`src/rtl/fp_pkg.sv`:
```
// Shared constants, bit positions and state encoding for the FP adder back-end stages.
package fp_pkg;
   localparam int         FP_BIAS = 127;
   localparam logic [7:0] EXP_MAX = 8'hFF;
   localparam int         MW      = 27;
   localparam int         FRAC_W  = 23;

   // Raw mantissa layout: hidden | 23 fraction | guard | round | sticky
   localparam int HID   = 26;
   localparam int G_BIT = 2;
   localparam int R_BIT = 1;
   localparam int S_BIT = 0;

   typedef enum logic [2:0] {
      ST_IDLE,
      ST_PRE,
      ST_NORM,
      ST_ROUND,
      ST_DONE
   } norm_state_t;
endpackage

```
`src/rtl/fp_rne_round.sv`:
```
// Combinational round-to-nearest-even of a normalized raw mantissa, with exponent
// adjustment and saturation to infinity on exponent overflow.
module fp_rne_round
   import fp_pkg::*;
#(
   parameter int EW = 8
) (
   input  logic [MW-1:0]     m,
   input  logic [EW:0]       e,
   output logic [FRAC_W-1:0] frac,
   output logic [EW-1:0]     exp_adj,
   output logic              overflow
);
   logic              up;
   logic [FRAC_W+1:0] sum;
   logic [EW:0]       e_adj;

   always_comb begin
      up  = m[G_BIT] & (m[R_BIT] | m[S_BIT] | m[G_BIT+1]);
      sum = {1'b0, m[HID:G_BIT+1]} + {{(FRAC_W+1){1'b0}}, up};
      // A carry out of the hidden bit renormalizes by one position
      if (sum[FRAC_W+1]) begin
         frac  = sum[FRAC_W:1];
         e_adj = e + 1'b1;
      end else begin
         frac  = sum[FRAC_W-1:0];
         e_adj = e;
      end
      overflow = (e_adj >= {1'b0, EXP_MAX});
      exp_adj  = e_adj[EW-1:0];
      if (overflow) begin
         frac    = '0;
         exp_adj = EXP_MAX;
      end
   end
endmodule

```
`src/rtl/fp_norm_round.sv`:
```
// Sequential normalize (one left shift per cycle) and round stage for the FP adder,
// producing the packed single-precision word and status flags.
module fp_norm_round #(
   parameter int MW = 27,
   parameter int EW = 8
) (
   input  logic          clk,
   input  logic          rst_n,
   input  logic          start,
   input  logic [MW-1:0] mant_in,
   input  logic          carry_in,
   input  logic          sign_in,
   input  logic [EW-1:0] exp_in,
   output logic          busy,
   output logic          done,
   output logic [31:0]   result,
   output logic          overflow,
   output logic          underflow,
   output logic          zero
);
   import fp_pkg::*;

   norm_state_t       state_reg;
   logic [MW-1:0]     m_reg;
   logic [EW:0]       e_reg;
   logic              s_reg;
   logic              carry_reg;

   logic [FRAC_W-1:0] rnd_frac;
   logic [EW-1:0]     rnd_exp;
   logic              rnd_ovf;

   fp_rne_round #(
      .EW(EW)
   ) u_round (
      .m        (m_reg),
      .e        (e_reg),
      .frac     (rnd_frac),
      .exp_adj  (rnd_exp),
      .overflow (rnd_ovf)
   );

   always_ff @(posedge clk or negedge rst_n) begin
      if (!rst_n) begin
         state_reg <= ST_IDLE;
         m_reg     <= '0;
         e_reg     <= '0;
         s_reg     <= 1'b0;
         carry_reg <= 1'b0;
         busy      <= 1'b0;
         done      <= 1'b0;
         result    <= '0;
         overflow  <= 1'b0;
         underflow <= 1'b0;
         zero      <= 1'b0;
      end else begin
         done <= 1'b0;
         case (state_reg)
            ST_IDLE: begin
               if (start) begin
                  m_reg     <= mant_in;
                  e_reg     <= {1'b0, exp_in};
                  s_reg     <= sign_in;
                  carry_reg <= carry_in;
                  overflow  <= 1'b0;
                  underflow <= 1'b0;
                  zero      <= 1'b0;
                  busy      <= 1'b1;
                  state_reg <= ST_PRE;
               end
            end
            ST_PRE: begin
               if (carry_reg) begin
                  // Carry out: shift right once, folding the dropped bit into sticky
                  m_reg     <= {1'b1, m_reg[HID:G_BIT], m_reg[R_BIT] | m_reg[S_BIT]};
                  e_reg     <= e_reg + 1'b1;
                  state_reg <= ST_ROUND;
               end else if (m_reg == '0) begin
                  result    <= '0;
                  zero      <= 1'b1;
                  done      <= 1'b1;
                  state_reg <= ST_DONE;
               end else if (m_reg[HID]) begin
                  state_reg <= ST_ROUND;
               end else begin
                  state_reg <= ST_NORM;
               end
            end
            ST_NORM: begin
               if (e_reg == (EW+1)'(1)) begin
                  result    <= {s_reg, 31'b0};
                  underflow <= 1'b1;
                  zero      <= 1'b1;
                  done      <= 1'b1;
                  state_reg <= ST_DONE;
               end else begin
                  m_reg <= m_reg << 1;
                  e_reg <= e_reg - 1'b1;
                  if (m_reg[HID-1]) begin
                     state_reg <= ST_ROUND;
                  end
               end
            end
            ST_ROUND: begin
               result    <= {s_reg, rnd_exp, rnd_frac};
               overflow  <= rnd_ovf;
               done      <= 1'b1;
               state_reg <= ST_DONE;
            end
            ST_DONE: begin
               busy      <= 1'b0;
               state_reg <= ST_IDLE;
            end
            default: begin
               busy      <= 1'b0;
               state_reg <= ST_IDLE;
            end
         endcase
      end
   end
endmodule
```
`config.mk`:
```
export PLATFORM = asap7
export DESIGN_NAME = fp_norm_round
export DESIGN_NICKNAME = d
export VERILOG_FILES = /design/src/rtl/fp_pkg.sv /design/src/rtl/fp_rne_round.sv /design/src/rtl/fp_norm_round.sv
export SDC_FILE = /design/constraint.sdc
export NUM_CORES = 1
export LEC_CHECK = 0
export ABC_AREA = 1
export BUFFER_PORTS_ARGS = -buffer_cell BUFx3_ASAP7_75t_R
export CAP_MARGIN = 10
export CORE_MARGIN = 2
export CORE_UTILIZATION = 53
export CORNER = BC
export DETAILED_ROUTE_END_ITERATION = 6
export HOLD_SLACK_MARGIN = 15.0
export PLACE_DENSITY = 0.76
export SLEW_MARGIN = 25
export SYNTH_ARGS = -nofsm -noshare
export SYNTH_HDL_FRONTEND = slang
export SYNTH_SLANG_ARGS = --single-unit
```
`constraint.sdc`:
```
# times in ps, capacitances in fF
create_clock -name clk -period 309 [get_ports clk]
set_input_delay 30.9 -clock clk [delete_from_list [all_inputs] [get_ports clk]]
set_output_delay 30.9 -clock clk [all_outputs]
set_load 1 [all_outputs]
```
==> results of run 1 <==
-- layer usage --
| layer | global-route usage (%) | vias up | part of all wire, % |
|---|---|---|---|
| M1 | - | 2415 | - |
| M2 | 19.88 | 3408 | 38 |
| M3 | 15.46 | 452 | 46 |
| M4 | 2.284 | 49 | 13 |
| M5 | 2.373 | 0 | 3.4 |
| M6 | 0 | 0 | 0 |
| M7 | 0 | - | 0 |
-- worst max-delay path, cell delays in order, from the launching register on --
cell and delay (ps):
DFFASRHQNx1 57, NOR2x2 18, NAND2x2 13, NOR2x2 14
NAND2x2 14, BUFx3 30, OAI21x1 18, OAI21x1 14
NAND2x1 14, NOR2x1 11, AOI21x1 13, NAND2x2 18
BUFx3 23, OAI21x1 10
-- per-stage QoR --
stage	area (um^2)	cells
6_report	98.43	920
5_1_grt	98.43	920
4_1_cts	98.36	919
3_5_place_dp	93.47	859
3_3_place_gp	93.47	859
2_1_floorplan	84.99	707
-- cell usage after synthesis, drive strengths merged --
library cell / instances
NOR2: 51
OAI22: 2
OA21: 10
BUF: 38
OA211: 2
AO221: 27
INV: 92
AND2: 38
TIEHI: 1
OR4: 5
AND4: 7
NAND3: 1
AO21: 46
XOR2: 24
AND3: 40
AOI21: 5
OAI21: 100
OR5: 3
NOR3: 3
AO22: 1
DFFASRHQN: 78
AO32: 4
NAND2: 52
-- worst max-delay path by stage --
stage | endpoint | startpoint | cells past startpoint | slack, ps
2_1_floorplan | result[19] | m_reg[2] | 14 | 49
3_5_place_dp | result[14] | m_reg[2] | 13 | 24
4_1_cts | result[14] | m_reg[2] | 13 | 21
3_3_place_gp | result[19] | m_reg[2] | 13 | 31
5_1_grt | result[14] | m_reg[2] | 13 | 9
6_report | result[14] | m_reg[3] | 13 | 19
-- repair_timing --
item | 4_1_cts | 5_1_grt
endpoints found under the hold margin | 37 | 1
hold buffers | 44 | 1
setup endpoints to repair | 0 | 0
-- power by group --
group	internal, mW	total [mW]	switching, mW	leakage, nW
Combinational	0.826	1.89	1.06	40.4
Clock	0.104	0.251	0.148	1.30
Sequential	0.609	0.764	0.155	8.50
Total	1.54	2.90	1.36	50.2
-- area by class of cell --
cell class,count,area [um^2],share of cell area [%]
clock buffers,10,1.152,1.170
clock inverters,6,0.5249,0.5333
inverters,92,4.053,4.118
multi-input cells,421,44.83,45.55
flip-flops and latches,78,29.57,30.04
well taps,90,2.624,2.666
tie cells,78,3.412,3.466
repair buffers,145,12.26,12.46
-- placed cells by master (no fill, tap or decap), drive strengths merged --
cell type / count
AO221: 27
NOR2: 51
AO32: 4
AOI21: 5
OR4: 5
DFFASRHQN: 78
NOR3: 3
OAI21: 100
OAI22: 2
OA211: 2
OA21: 10
OR5: 3
TIEHI: 78
AO22: 1
AO21: 46
AND2: 38
INV: 98
AND3: 40
NAND3: 1
BUF: 155
NAND2: 52
AND4: 7
XOR2: 24
-- kinds of logic (layout without fill, tap and decap cells) --
family                    Yosys count  count (layout)  synth area share (%)
and+or+nand+nor                   200             200                 22.83
AOI/OAI and AO/OA                 197             197                 27.38
buffers and inverters             130             253                 8.789
DFF                                78              78                 36.23
xor gates and xnor gates           24              24                 4.716
other                               1              78               0.05359
==> flow_summary.toml, run 1 <==
[outcome]
run_status = "completed"

[clocking]
clock_sinks = 78
cts_resized = 0
cts_tree = "built"
cts.clk_slew.worst_paths_ps = 20
cts_max_level = 3
cts.path.max_buffers = 2
numCtsBuffers = 9
root_buffer = "BUFx4"
cts_setup_buffers = 0
clk_latency_ps = 49

[setup_path]
cp_data_arrival_time_ps = 325
worstSetupPathType = "reg -> reg"
r2r_slack_ps = 19
rr_endpoint = "result[14]"
setup.worst_path.start_class = "register"
r2r-start = "m_reg[3]"
path_max_fanout = 14
rr_worst_depth = 13
required_ps = 344
end_kind = "register"

[floorplan]
num_io_pins = 77
die_x_um = 16.41
core_um2 = 149.6
rows = 45
dieArea_um2 = 269.3
start_util_pct = 54.56
die_h_um = 16.41

[worst_hold_path]
min-delay-start = "exp_in[7]"
worst_hold_path.num_cells = 5
hold_end = "e_reg[7]"
min_path_type = "in -> reg"

[synthesis]
synth_cell_type_count = 28
ys_warn_count = 1
yosysSeqAreaShare_pct = 36.23
synth.area.top_cells = "DFFASRHQNx1, OAI21x1, NOR2x1"
synth_top_area_share_pct = 36.23
netlist_area_um2 = 81.62
synthCells = 630
yosysTopAreaCell = "DFFASRHQNx1"
synth-seq-cells = 78
avgSynthCellArea_um2 = 0.1296

[sta]
slew_headroom_pct = 40.03
setup_violations = 0
tightestPinTransition_ps = 191.9
setup_slack_ps = 18.83
fmax_ghz = 3.446
fin_crit_sh_pct = 93.91
fin_crit_ps = 290.2
grt_setup_unrepaired = "no"
skew_ps = 3.672
hold_viol = 0
slew_violations = 0
fin_hold_ws_ps = 17.53
tns_ps = 0

[power_and_ir_drop]
p_leak_nw = 50.20
p_total_mw = 2.903
pwr_density_cell_nw_per_um2 = 29490
ir_drop_uv = 8544

[drt]
vias_per_cell = 6.874
ant_nets = 0
drt_first_pass_iters = 4
wl_m2_um = 675
wl_m3_um = 824
first_iter_violations = 136
wire_per_inst_um = 1.941
dr_total_vias = 6324
wl_m4_um = 226
routed_wirelength_um = 1786
drc_errors = 0

[placed_design]
port_buffers = 76
dp_slack_ps = 24.31
post-dp-hpwl_um = 1396
place.gp.congestion = 0.5726

[cells_and_area]
area_growth_syn_to_layout_pct = 20.60
nFillCells = 802
nets = 865
drive_gt1_share_pct = 29.76
fin_util_pct = 65.80
n_antenna_cell = 0
largest_reg_flops = 32

[grt]
grt_max_degree = 79
grt.overflow.total = 0
grt_usage_pct = 8.192
grt_pass1_wl_um = 2896
grt_pass1_vias = 5799

[run]
maxCapViolCount = 0
Note: power is estimated with default switching activity, not from simulation.
==> run 2: changes to the inputs <==
--- a/config.mk
+++ b/config.mk
@@ -14,6 +14,7 @@
 export DETAILED_ROUTE_END_ITERATION = 6
 export HOLD_SLACK_MARGIN = 15.0
 export PLACE_DENSITY = 0.76
+export RECOVER_POWER = 100
 export SLEW_MARGIN = 25
 export SYNTH_ARGS = -nofsm -noshare
 export SYNTH_HDL_FRONTEND = slang
==> run 2 against run 1 <==
Compared with the run above:
- flip-flop and latch count is the same
- sequential share of layout area grew 0.22 points
- clock power is essentially flat
- utilization shrank 0.48 points
- largest cell class unchanged
- combinational power shrank 3%
- count of clock-buffer cells in the layout is the same
- non-clock buffer count is the same
- worst hold slack gained 0.11 ps
- die area is the same
==> flow_summary.toml, run 2 (synthesis results as in run 1) <==
[power_and_ir_drop]
pwr_density_cell_nw_per_um2 = 29220
ir_drop_uv = 8075
pwr-share-clk_pct = 8.8
p_leak_nw = 48.87
p_sw_mw = 1.356
sequentialPowerShare_pct = 26.8
p_int_mw = 1.499
combPwrFrac_pct = 64.4
sw_frac_of_total_pct = 47.50

[worst_hold_path]
hold_end = "e_reg[7]"
min-delay-start = "exp_in[7]"
worst_hold_path.num_cells = 5
min_path_type = "in -> reg"

[clocking]
cts_tree = "built"
cts_setup_buffers = 0
clk_latency_ps = 49
numCtsBuffers = 9
cts.path.max_buffers = 2
clock_sinks = 78
cts.clk_slew.worst_paths_ps = 20
root_buffer = "BUFx4"
cts_max_level = 3

[sta]
slew_violations = 0
fin_crit_ps = 290.4
tightestPinTransition_ps = 263.9
tns_ps = 0
grt_setup_unrepaired = "no"
slew_headroom_pct = 17.54
setup_violations = 0
hold_viol = 0
skew_ps = 3.668
fin_crit_sh_pct = 93.99
fin_hold_ws_ps = 17.64
fmax_ghz = 3.443

[grt]
grt-busiest-layer = "M2"
grt.overflow.total = 0
grt_use_m4_pct = 2.284
globalRoutem3Util_pct = 15.46
grt_pass1_wl_um = 2896
grt.m2_usage_pct = 19.88
grt_usage_pct = 8.192
grt_max_degree = 79
grt_pass1_vias = 5799

[cells_and_area]
largest_reg_flops = 32
nets = 865
n_antenna_cell = 0
final_common_cell = "OAI21x1"
final_cell_mix = "OAI21x1, INVx1, BUFx2"
finalInstanceArea_um2 = 97.72
area_growth_syn_to_layout_pct = 19.72
drive_gt1_share_pct = 29.76

[setup_path]
rr_endpoint = "result[14]"
cp_data_arrival_time_ps = 326
path_max_fanout = 14
slowest_stage = "DFFASRHQNx1"
r2r_slack_ps = 19
slowest_delay_ps = 57
worstSetupPathType = "reg -> reg"
r2r-start = "m_reg[3]"
required_ps = 344
setup.worst_path.start_class = "register"
path_cells = "NOR2x2 > NAND2x2 > NOR2x2 > NAND2x2 > BUFx3 > OAI21x1 > OAI21x1 > NAND2x1 > NOR2x1 > AOI21x1 > NAND2x2 > BUFx3 > OAI21x1"
cp_top_family = "simple AND/OR/NAND/NOR gates"
rr_worst_depth = 13
cp_num_buf_inv = 2
end_kind = "register"

[drt]
vias_per_cell = 6.896
ant_nets = 0
first_iter_violations = 169
drt_first_pass_iters = 3
wire_per_inst_um = 1.936
routed_wirelength_um = 1781
drc_errors = 0
dr_total_vias = 6344

[floorplan]
die_h_um = 16.41
die_x_um = 16.41
core_um2 = 149.6
num_io_pins = 77
start_util_pct = 54.56
rows = 45
dieArea_um2 = 269.3

[placed_design]
place.gp.congestion = 0.5726
port_buffers = 76
postPlaceCellArea_um2 = 93.47
post-dp-hpwl_um = 1396

[run]
maxCapViolCount = 0

[outcome]
run_status = "completed"
==> run 2: cell count changes in the layout (fill, tap and decap cells not counted) <==
cell and change:
BUFx2 +45, BUFx3 -44, BUFx6f -1
==> run 2: power groups by stage <==
stage | combinational (mW) | clock [mW] | sequential, mW
after floorplan | 1.58 | 0 | 0.745
after global placement | 1.84 | 0 | 0.769
after detailed placement | 1.86 | 0 | 0.775
after CTS | 1.89 | 0.253 | 0.763
after global routing | 1.93 | 0.265 | 0.775
final | 1.84 | 0.251 | 0.764
==> run 2: tightest hold or removal path: cells and delay by family <==
kind	cells	cell delay, ps
AO/OA/AOI/OAI	3	31
buffers and inverters	1	10
AND/OR/NAND/NOR	1	8
==> run 2: metrics by stage <==
stage	utilization, %	instances	setup slack (ps)	total power, mW
6_report	65.32	920	18.56	2.855
3_3_place_gp	62.49	859	31.38	2.610
5_1_grt	65.32	920	8.800	2.965
3_5_place_dp	62.49	859	24.31	2.638
2_1_floorplan	-	707	48.60	2.323
4_1_cts	65.75	919	21.00	2.902
==> run 2: final cells by class <==
cell class | instances | area [um^2]
clock buffer | 10 | 1.152
clock inverter | 6 | 0.5249
fill | 824 | 51.88
inverter | 92 | 4.053
multi-input combinational | 421 | 44.83
sequential | 78 | 29.57
tap | 90 | 2.624
tie | 78 | 3.412
timing repair buffer | 145 | 11.55
==> run 2: routing by layer <==
metal,routed length (um),up-vias
M3,827,444
M4,219,49
M6,0,0
M1,-,2415
M7,0,-
M2,676,3436
M5,57,0
==> run 2: what timing repair did <==
| action | in CTS | in global routing |
|---|---|---|
| endpoints found under the hold margin | 37 | 1 |
| resized for setup | 0 | 0 |
| hold buffers | 44 | 1 |
==> run 2: worst max path at each step <==
stage | start | to | slack [ps] | depth (start not counted)
floorplan | m_reg[2] | result[19] | 49 | 14
global placement | m_reg[2] | result[19] | 31 | 13
detailed placement | m_reg[2] | result[14] | 24 | 13
CTS | m_reg[2] | result[14] | 21 | 13
global route | m_reg[2] | result[14] | 9 | 13
finish | m_reg[3] | result[14] | 19 | 13
==> run 3: changes to the inputs <==
--- a/config.mk
+++ b/config.mk
@@ -6,7 +6,7 @@
 export NUM_CORES = 1
 export LEC_CHECK = 0
 export ABC_AREA = 1
-export BUFFER_PORTS_ARGS = -buffer_cell BUFx3_ASAP7_75t_R
+export BUFFER_PORTS_ARGS = -buffer_cell BUFx2_ASAP7_75t_R
 export CAP_MARGIN = 10
 export CORE_MARGIN = 2
 export CORE_UTILIZATION = 53
==> constraint.sdc (replaced) <==
# times in ps, capacitances in fF
create_clock -name clk -period 309 [get_ports clk]
set_input_delay 30.9 -clock clk [delete_from_list [all_inputs] [get_ports clk]]
set_output_delay 30.9 -clock clk [all_outputs]
set_load 0.5 [all_outputs]
==> run 3 against run 2 <==
Compared with the run above:
- total power fell by 0.24%
- global-route usage barely moved
- first-iteration DRC count is 28% higher
- critical path depth fell by 4
- final cell count decreased by 0.76%
- combinational power is essentially flat
- critical path type unchanged
- critical endpoint is now m_reg[26]
==> flow_summary.toml, run 3 (synthesis results as in run 1) <==
[outcome]
run_status = "completed"

[setup_path]
crit_start = "state_reg[0]"
cp_data_arrival_time_ps = 332
required_ps = 345
r2r-start = "state_reg[0]"
r2r_slack_ps = 13
setup.worst_path.start_class = "register"
end_kind = "register"
rr_endpoint = "m_reg[26]"
worstSetupPathType = "reg -> reg"
path_max_fanout = 28
rr_worst_depth = 9

[placed_design]
post-dp-hpwl_um = 1391
port_buffers = 76
place.gp.congestion = 0.5806

[drt]
dr_total_vias = 6257
wire_per_inst_um = 1.944
first_iter_violations = 216
wl_m4_um = 230
vias_per_cell = 6.853
ant_nets = 0
wl_m2_um = 668
routed_wirelength_um = 1775
drt_first_pass_iters = 4
wl_m3_um = 813
drc_errors = 0

[power_and_ir_drop]
sw_frac_of_total_pct = 46.79
ir_drop_uv = 7581
pwr_density_cell_nw_per_um2 = 29420
pwr-share-clk_pct = 9.4
p_total_mw = 2.848
p_leak_nw = 47.75
p_sw_mw = 1.333
sequentialPowerShare_pct = 26.9
combPwrFrac_pct = 63.7
p_int_mw = 1.515

[worst_hold_path]
min_path_type = "in -> reg"
worst_hold_path.num_cells = 4
hold_end = "m_reg[0]"
min-delay-start = "mant_in[0]"

[clocking]
root_buffer = "BUFx4"
numCtsBuffers = 9
cts_resized = 0
clk_latency_ps = 49
clock_sinks = 78
cts_setup_buffers = 0
cts_hold_buf = 40
cts_max_level = 3
cts.path.max_buffers = 2
cts_tree = "built"
cts.clk_slew.worst_paths_ps = 19

[sta]
fmax_ghz = 3.381
slew_violations = 0
setup_violations = 0
tightestPinTransition_ps = 255.0
skew_ps = 3.269
fin_crit_sh_pct = 95.71
hold_viol = 0
slew_headroom_pct = 20.33
fin_crit_ps = 295.8
grt_setup_unrepaired = "no"
tns_ps = 0

[floorplan]
rows = 45
die_h_um = 16.41
num_io_pins = 77
die_x_um = 16.41
start_util_pct = 54.56
dieArea_um2 = 269.3
core_um2 = 149.6

[grt]
grt_max_degree = 79
grt_usage_pct = 8.185
grt_pass1_wl_um = 2857
grt.overflow.total = 0
grt_pass1_vias = 5718

[cells_and_area]
final_common_cell = "BUFx2"
drive_gt1_share_pct = 29.16
nFillCells = 816
final_cell_mix = "BUFx2, OAI21x1, INVx1"
n_antenna_cell = 0
area_growth_syn_to_layout_pct = 18.63
nets = 858
largest_reg_flops = 32

[run]
maxCapViolCount = 0
run 3: cell types whose count changed in the layout (fill, tap and decap cells not counted):
cell	change
INVx4	-1
BUFx8	+2
INVx5	-1
BUFx2	+30
BUFx3	-37
run 3: area by class of cell:
cell class / count / area, um^2 / share of cell area [%]
clock buffers: 12 / 1.502 / 1.551
clock inverters: 4 / 0.3353 / 0.3463
inverters: 92 / 4.053 / 4.186
multi-input cells: 421 / 44.83 / 46.30
flip-flops and latches: 78 / 29.57 / 30.54
well taps: 90 / 2.624 / 2.710
tie cells: 78 / 3.412 / 3.524
repair buffers: 138 / 10.50 / 10.84
run 3: worst max path at each step:
stage / end / slack [ps] / cells past startpoint
after floorplan: result[19] / 49 / 14
after global placement: result[9] / 29 / 13
after detailed placement: result[10] / 25 / 13
after CTS: result[10] / 22 / 13
after global routing: m_reg[26] / 5 / 9
final: m_reg[26] / 13 / 9
run 3: power groups by stage:
stage	Combinational (mW)	Clock, mW	Sequential (mW)
2_1_floorplan	1.56	0	0.745
3_3_place_gp	1.78	0	0.770
3_5_place_dp	1.81	0	0.775
4_1_cts	1.82	0.269	0.764
5_1_grt	1.90	0.281	0.776
6_report	1.81	0.267	0.766
run 3: layer usage:
layer,global-route usage (%),vias up,share of wire [%]
M1,-,2401,-
M2,19.53,3350,38
M3,15.21,450,46
M4,2.829,56,13
M5,2.525,0,3.5
M6,0,0,0
M7,0,-,0
run 3: critical path: stages, from the launching register on:
cell and delay [ps]:
DFFASRHQNx1 62, INVx2 12, AND3x1 40, INVx1 34, OA21x2 27, OAI21x1 7
INVx1 31, BUFx3 37, NOR2x1 12, AO21x1 13
run 3: stage by stage:
stage | util, % | area (um^2) | std cells | hold WS [ps] | worst slack, ps
after detailed placement | 61.67 | 92.25 | 857 | 39.21 | 25.22
final | 64.73 | 96.83 | 913 | 16.80 | 13.24
after floorplan | - | 84.99 | 707 | 14.00 | 48.60
after CTS | 64.84 | 97.00 | 913 | 15.30 | 22.08
after global routing | 64.73 | 96.83 | 913 | 15.45 | 5.271
after global placement | 61.67 | 92.25 | 857 | 38.22 | 29.14
